### config.mk
export PLATFORM = asap7
export DESIGN_NAME = clkdiv_prog
export DESIGN_NICKNAME = d
export VERILOG_FILES = /design/src/rtl/clkdiv_pkg.sv /design/src/rtl/clkdiv_cfg.sv /design/src/rtl/clkdiv_prog.sv
export SDC_FILE = /design/constraint.sdc
export NUM_CORES = 1
export LEC_CHECK = 0
export CELL_PAD_IN_SITES_DETAIL_PLACEMENT = 1
export CELL_PAD_IN_SITES_GLOBAL_PLACEMENT = 2
export CORE_ASPECT_RATIO = 1.25
export CORE_MARGIN = 3
export CORE_UTILIZATION = 47
export CORNER = BC
export CTS_CLUSTER_SIZE = 14
export DETAILED_ROUTE_END_ITERATION = 16
export DONT_BUFFER_PORTS = 1
export PLACE_DENSITY = 0.85
export SETUP_SLACK_MARGIN = 2.0
export SYNTH_ARGS = -nofsm -noshare
export SYNTH_HDL_FRONTEND = slang
export SYNTH_SLANG_ARGS = --single-unit
export TNS_END_PERCENT = 30
### constraint.sdc
# times in ps, capacitances in fF
create_clock -name clk -period 400 [get_ports clk]
set_input_delay 20 -clock clk [delete_from_list [all_inputs] [get_ports clk]]
set_output_delay 20 -clock clk [all_outputs]
set_load 0.5 [all_outputs]
### src/rtl/clkdiv_pkg.sv
// -----------------------------------------------------------------------------
// clkdiv_pkg
// Shared constants and helpers for the programmable clock divider.
//   DIV_W_DEF : default width of divisor, counter and high-time values
//   MIN_DIV   : smallest divisor accepted by a load
//   half_ceil : ceil(n/2), the number of posedge cycles the raw high term
//               spends high in one period
// -----------------------------------------------------------------------------
package clkdiv_pkg;

  localparam int DIV_W_DEF = 16;
  localparam int MIN_DIV   = 2;

  function automatic int unsigned half_ceil(input int unsigned n);
    return (n + 32'd1) / 32'd2;
  endfunction

endpackage

### src/rtl/clkdiv_cfg.sv
// -----------------------------------------------------------------------------
// clkdiv_cfg
// Divisor shadow register for clkdiv_prog. A load captures a requested
// divisor into a pending register. The pending value becomes the current
// divisor only when the counter asks for it through 'apply', which happens
// at a period boundary or on every cycle while the divider is disabled.
//
// Ports:
//   clk      in   clock
//   reset    in   asynchronous active-low reset
//   load     in   one-cycle strobe, capture div into the pending register
//   div      in   requested divisor
//   hi       in   requested high time (only with CLKDIV_DUTY_EN)
//   apply    in   boundary strobe from the counter, pending -> current
//   cur_div  out  divisor in force
//   hi_cur   out  high time in force (only with CLKDIV_DUTY_EN)
//   busy     out  a pending divisor has not been applied yet
//   bad_div  out  one-cycle pulse when a load of div < MIN_DIV is rejected
//
// Optional feature macro: CLKDIV_DUTY_EN (programmable high time).
// -----------------------------------------------------------------------------
module clkdiv_cfg
  import clkdiv_pkg::*;
#(
  parameter int DIV_W       = DIV_W_DEF,
  parameter int DEFAULT_DIV = 9
) (
  input  logic             clk,
  input  logic             reset,
  input  logic             load,
  input  logic [DIV_W-1:0] div,
`ifdef CLKDIV_DUTY_EN
  input  logic [DIV_W-1:0] hi,
  output logic [DIV_W-1:0] hi_cur,
`endif
  input  logic             apply,
  output logic [DIV_W-1:0] cur_div,
  output logic             busy,
  output logic             bad_div
);

  localparam logic [DIV_W-1:0] DEF_DIV = DIV_W'(DEFAULT_DIV);

  logic [DIV_W-1:0] pend_div;
  logic             div_ok;
  logic             take;

  assign div_ok = (div >= DIV_W'(MIN_DIV));
  assign take   = load & div_ok;

  // Apply uses the pending value as it stood before this edge; a load on the
  // same edge therefore stays pending and keeps busy set.
  always_ff @(posedge clk or negedge reset) begin
    if (!reset) begin
      cur_div  <= DEF_DIV;
      pend_div <= DEF_DIV;
      busy     <= 1'b0;
      bad_div  <= 1'b0;
    end else begin
      bad_div <= load & ~div_ok;
      if (apply) begin
        cur_div <= pend_div;
      end
      if (take) begin
        pend_div <= div;
        busy     <= 1'b1;
      end else if (apply) begin
        busy <= 1'b0;
      end
    end
  end

`ifdef CLKDIV_DUTY_EN
  // Power-on high time: floor half of the power-on divisor, always >= 1.
  localparam logic [DIV_W-1:0] DEF_HI = DIV_W'(DEFAULT_DIV / 2);

  logic [DIV_W-1:0] pend_hi;

  // Keep the high time inside 1..n-1 so out always toggles in each period.
  function automatic logic [DIV_W-1:0] clamp_hi(input logic [DIV_W-1:0] h,
                                                input logic [DIV_W-1:0] n);
    if (h == '0) begin
      return DIV_W'(1);
    end
    if (h >= n) begin
      return n - DIV_W'(1);
    end
    return h;
  endfunction

  always_ff @(posedge clk or negedge reset) begin
    if (!reset) begin
      pend_hi <= DEF_HI;
      hi_cur  <= DEF_HI;
    end else begin
      if (apply) begin
        hi_cur <= pend_hi;
      end
      if (take) begin
        pend_hi <= clamp_hi(hi, div);
      end
    end
  end
`endif

endmodule

### src/rtl/clkdiv_prog.sv
// -----------------------------------------------------------------------------
// clkdiv_prog
// Runtime-programmable integer clock divider with 50% duty for even and odd
// divisors, a one-cycle tick at the start of each period, and glitch-free
// divisor changes (a new divisor only takes effect at a period boundary).
//
// Ports:
//   clk      in   input clock
//   reset    in   asynchronous active-low reset
//   en       in   divider enable; low holds out low and cnt at 0
//   load     in   one-cycle strobe, request divisor div
//   div      in   requested divisor N (values below 2 are rejected)
//   hi       in   requested high time (only with CLKDIV_DUTY_EN)
//   out      out  divided clock
//   tick     out  one-clk pulse at the start of every period
//   busy     out  requested divisor not yet in force
//   bad_div  out  one-clk pulse when a load with div < 2 is rejected
//
// Optional feature macro: CLKDIV_DUTY_EN. When defined, out is high for
// hi_cur posedge cycles per period and the negedge stage is not used.
// -----------------------------------------------------------------------------
module clkdiv_prog
  import clkdiv_pkg::*;
#(
  parameter int DIV_W       = DIV_W_DEF,
  parameter int DEFAULT_DIV = 9
) (
  input  logic             clk,
  input  logic             reset,
  input  logic             en,
  input  logic             load,
  input  logic [DIV_W-1:0] div,
`ifdef CLKDIV_DUTY_EN
  input  logic [DIV_W-1:0] hi,
`endif
  output logic             out,
  output logic             tick,
  output logic             busy,
  output logic             bad_div
);

  logic [DIV_W-1:0] cur_div;
  logic [DIV_W-1:0] cnt;
  logic [DIV_W-1:0] last_cnt;
  logic [DIV_W-1:0] hi_lim;
  logic             at_end;
  logic             apply;
  logic             hi_p;

  // cur_div is never below 2, so last_cnt cannot underflow and cnt never
  // exceeds cur_div-1, even for the largest divisor.
  assign last_cnt = cur_div - DIV_W'(1);
  assign at_end   = (cnt == last_cnt);

  // While disabled the counter is parked, so a pending divisor can be taken
  // on any edge without cutting a period short.
  assign apply = ~en | at_end;

  clkdiv_cfg #(
    .DIV_W       (DIV_W),
    .DEFAULT_DIV (DEFAULT_DIV)
  ) u_cfg (
    .clk     (clk),
    .reset   (reset),
    .load    (load),
    .div     (div),
`ifdef CLKDIV_DUTY_EN
    .hi      (hi),
    .hi_cur  (hi_lim),
`endif
    .apply   (apply),
    .cur_div (cur_div),
    .busy    (busy),
    .bad_div (bad_div)
  );

`ifndef CLKDIV_DUTY_EN
  assign hi_lim = DIV_W'(half_ceil(32'(cur_div)));
`endif

  // ---- stage p0: period counter ----
  always_ff @(posedge clk or negedge reset) begin
    if (!reset) begin
      cnt <= '0;
    end else if (!en || at_end) begin
      cnt <= '0;
    end else begin
      cnt <= cnt + DIV_W'(1);
    end
  end

  // ---- stage p1: registered high term and tick ----
  always_ff @(posedge clk or negedge reset) begin
    if (!reset) begin
      hi_p <= 1'b0;
      tick <= 1'b0;
    end else begin
      hi_p <= en & (cnt < hi_lim);
      tick <= en & (cnt == '0);
    end
  end

`ifdef CLKDIV_DUTY_EN
  assign out = hi_p;
`else
  logic hi_n;
  logic odd_p;

  // Parity is registered together with hi_p so the output select and the
  // gated term always describe the same period across a divisor change.
  always_ff @(posedge clk or negedge reset) begin
    if (!reset) begin
      odd_p <= DIV_W'(DEFAULT_DIV) % DIV_W'(2) != '0;
    end else begin
      odd_p <= cur_div[0];
    end
  end

  // ---- stage n: half-cycle delayed copy of hi_p ----
  always_ff @(negedge clk or negedge reset) begin
    if (!reset) begin
      hi_n <= 1'b0;
    end else begin
      hi_n <= hi_p;
    end
  end

  // Odd divisors: hi_p is high for (N+1)/2 cycles; ANDing with its negedge
  // copy removes the first half cycle, leaving exactly N/2 cycles high. The
  // rising edge of out therefore lands on the falling clk edge after tick.
  assign out = odd_p ? (hi_p & hi_n) : hi_p;
`endif

endmodule

After elaboration in Yosys (flattened, before gate mapping)
Index checks and enable logic that the tools add are counted.

operators by class
  add/subtract/negate cells = 3
  order comparisons = 2
  eq/ne operators = 1
  mux-type cells = 4
  bitwise logic cells = 8
  reduce and logical (&&, ||, !) cells = 4

operator list
  cell                     count
  $add A16 B1 Y17 const B  1
  $add A16 B1 Y16 const B  1
  $eq A16 B16 Y1           1
  $ge A16 B2 Y1 const B    1
  $logic_not A16 Y1        1
  $lt A16 B16 Y1           1
  $mux W16                 1
  $sub A16 B1 Y16 const B  1
  $and A1 B1 Y1            5
  $mux W1                  3
  $not A1 Y1               2
  $reduce_bool A2 Y1       1
  $logic_not A1 Y1         1
  $logic_or A1 B1 Y1       1
  $or A1 B1 Y1             1

storage, ports and cells
  bits in registers = 54
  input port bits = 20
  output and inout port bits = 4
  logic and storage cells = 31

Logic depth before layout (Yosys ltp)
  word-level depth = 5
  mapped depth = 10
  gate-level depth less buffers = 7

Modules after synthesis
A second synthesis with hierarchy kept.

unflattened totals
  cells, all modules = 398
  area, all modules = 55.477 um^2

by module, submodules not included
  module       instances  cells each  area an instance (um^2)  seq. area each (um^2)
  clkdiv_prog  1          264         33.753                   7.582
  clkdiv_cfg   1          134         21.724                   12.889

==> results.sh <==
export IMPL_design_area_um2=66.46
export IMPL_syn_area_per_cell_um2=0.1362
export IMPL_synth_warnings=1
export IMPL_cts_sinks=54
export IMPL_dr_total_vias=4289
export IMPL_drv_cap=0
export IMPL_setup_tns_ps=0
export IMPL_worstMarginPinSlew_ps=218.2
export IMPL_finalSetupViolations=0
export IMPL_outcome="finished, final reports clean"
export IMPL_start_kind="register"
export IMPL_finalClockSkew_ps=8.472
export IMPL_cts_inserted_buffers=5
export IMPL_root_buffer="BUFx4"
export IMPL_grt_use_total_pct=5.294
export IMPL_clkTransAtPathRegs_ps=26
export IMPL_dp_slack_ps=79.90
export IMPL_vdd_drop_max_mv=2.377
export IMPL_die_w_um=16.06
export IMPL_coreArea_um2=121.4
export IMPL_htree_levels=2
export IMPL_drive_gt1_share_pct=32.75
export IMPL_io_buffer_count=0
export IMPL_cts_tree="done"
export IMPL_nFillCells=855
export IMPL_drv_slew=0
export IMPL_dr_pass1_iters=2
export IMPL_ys_ff_latch=54
export IMPL_yosysUniqueCellTypes=40
export IMPL_finalHoldViolCount=0
export IMPL_mostFrequentLayoutCells="DFFASRHQNx1 (54), TIEHIx1 (54), BUFx2 (53), INVx1 (38), AO21x1 (33)"
export IMPL_diodes=0
export IMPL_syn_area_um2=59.50
export IMPL_ys_seq_area_share_pct=34.40
export IMPL_die_y_um=18.58
export IMPL_cts_setup_buffers=0
export IMPL_synth_area_leaders="DFFASRHQNx1 (34%), XNOR2x2 (8.1%), AO21x1 (4.9%), AOI22x1 (4.4%), AND2x2 (4.0%)"
export IMPL_ys_flop_type="DFFASRHQNx1"
export IMPL_required_ps=380
export IMPL_grt_max_degree=54
export IMPL_clkLatencyLatePin_ps=53
export IMPL_hpwl_um=886.7
export IMPL_ant_nets=0
export IMPL_ctsHoldBuffers=52
export IMPL_drt_iter0_drc=111
export IMPL_async_flop_share_pct=100.0
export IMPL_placed_cell_area_um2=61.25
export IMPL_die_area_um2=298.4
export IMPL_total_power_w=0.0004761
export IMPL_start_util_pct=49.02
export IMPL_wl_per_cell_um=2.159
export IMPL_rsz0062_at_grt="no"
export IMPL_yosysTopAreaCellShare_pct=34.40
export IMPL_grt_pass1_vias=4135
export IMPL_worstHoldPathType="in -> reg"
export IMPL_slew_headroom_pct=31.82
export IMPL_grt_pass1_wl_mm=2.116
export IMPL_path_class="reg -> out"
export IMPL_setup_ws_ps=62.12
export IMPL_routed_wl_mm=1.302
export IMPL_synth_cells=437
export IMPL_area_growth_pct=11.69
export IMPL_leakage_nw=34.65
export IMPL_crit_fanout=1
export IMPL_powerDensity_mw_per_mm2=7165
export IMPL_rows=45
export IMPL_ctsResizeCount=0
export IMPL_grt_overflow=0
export IMPL_end_kind="primary output"
export IMPL_drc_errors=0
export IMPL_arrival_ps=318
export IMPL_ios=24
export IMPL_vias_per_cell=7.113
export IMPL_globalplace_congestion=0.5897
export IMPL_nNetsFinal=532
export IMPL_yosysTopAreaCell="DFFASRHQNx1"
export IMPL_clk_path_buf_depth=2
## sequential cells by signal, indices dropped and copies added (netlist names)
signal / flops
u_cfg.bad_div: 1
u_cfg.busy: 1
odd_p: 1
u_cfg.cur_div: 16
hi_p: 1
u_cfg.pend_div: 16
tick: 1
hi_n: 1
cnt: 16
## routing by layer
metal / vias to the layer above / part of all wire (%) / wire [um] / track usage, %
M7: - / 0 / 0 / 0
M6: 0 / 0 / 0 / 0
M5: 0 / 1.2 / 15 / 0.8735
M4: 16 / 8.7 / 113 / 2.121
M3: 183 / 53 / 687 / 11.45
M2: 2472 / 37 / 486 / 10.99
M1: 1618 / - / - / -
## kinds of logic (layout without fill, tap and decap cells)
kind of cell	Yosys count	after routing	share of synthesized area (%)
other cells	1	54	0.07351
compound gates	101	101	19.63
xor+xnor	42	42	11.35
flops	54	54	34.40
buf+inv	80	103	8.748
simple gates	157	157	25.36
fa+ha+maj	2	2	0.4411
## power breakdown
group          switching [W]  internal, W  total [W]
logic              0.0000626    0.0000745   0.000137
registers          0.0000298     0.000167   0.000197
clock network      0.0000743    0.0000681   0.000142
total               0.000167     0.000309   0.000476
## critical path: stages (launching register included)
cell	delay, ps
DFFASRHQNx1	38
INVx1	6
OA21x2	16
## synthesized netlist by cell type (2+ instances only)
cell,number
DFFASRHQNx1,54
BUFx3,5
AOI21x1,2
NOR3x1,5
AND3x1,17
OR4x1,7
OR5x1,7
AO31x2,2
XOR2x2,11
NAND2x1,17
OAI21x1,11
AND4x1,20
AO22x1,2
BUFx6f,5
MAJx2,2
OR3x2,2
AO21x1,33
OR3x1,15
INVx1,38
OR2x2,4
OA211x2,8
AO221x1,3
AND2x2,27
BUFx2,31
XNOR2x2,30
OA21x2,13
NOR2x1,26
AO32x1,5
AND5x1,7
AOI22x1,18
## final timing paths
kind | from | to | slack, ps | cells after the start
max reg2reg | u_cfg.cur_div[2]$_DFFE_PN0P_ | u_cfg.cur_div[3]$_DFFE_PN1P_ | 71 | 7
min in group asynchronous | reset | hi_p$_DFF_PN0_ | 1 | 2
min | en | hi_p$_DFF_PN0_ | 0.8 | 4
min reg2reg | u_cfg.pend_div[10]$_DFFE_PN0P_ | u_cfg.cur_div[10]$_DFFE_PN0P_ | 37 | 1
max in group asynchronous | reset | hi_n$_DFF_NN0_ | 243 | 0
max | hi_n$_DFF_NN0_ | out | 62 | 2
## through the flow
| stage | utilization, % | instances | hold slack [ps] |
|---|---|---|---|
| 6_report | 54.75 | 603 | 0.7682 |
| 5_1_grt | 54.75 | 603 | 1.208 |
| 4_1_cts | 54.69 | 602 | 1.823 |
| 3_5_place_dp | 50.46 | 542 | 9.563 |
| 3_3_place_gp | 50.46 | 542 | 10.58 |
| 2_1_floorplan | - | 490 | -5.792 |
## layout make-up
cell class	instances	area [um2]	area share, %
Timing Repair Buffer	57	4.214	6.341
Tap cell	90	2.624	3.949
Multi-Input combinational cell	302	33.78	50.83
Sequential cell	54	20.47	30.80
Tie cell	54	2.362	3.554
Inverter	37	1.618	2.435
Clock buffer	6	0.9477	1.426
Clock inverter	3	0.4374	0.6582
Note: power is estimated with default switching activity, not from simulation.
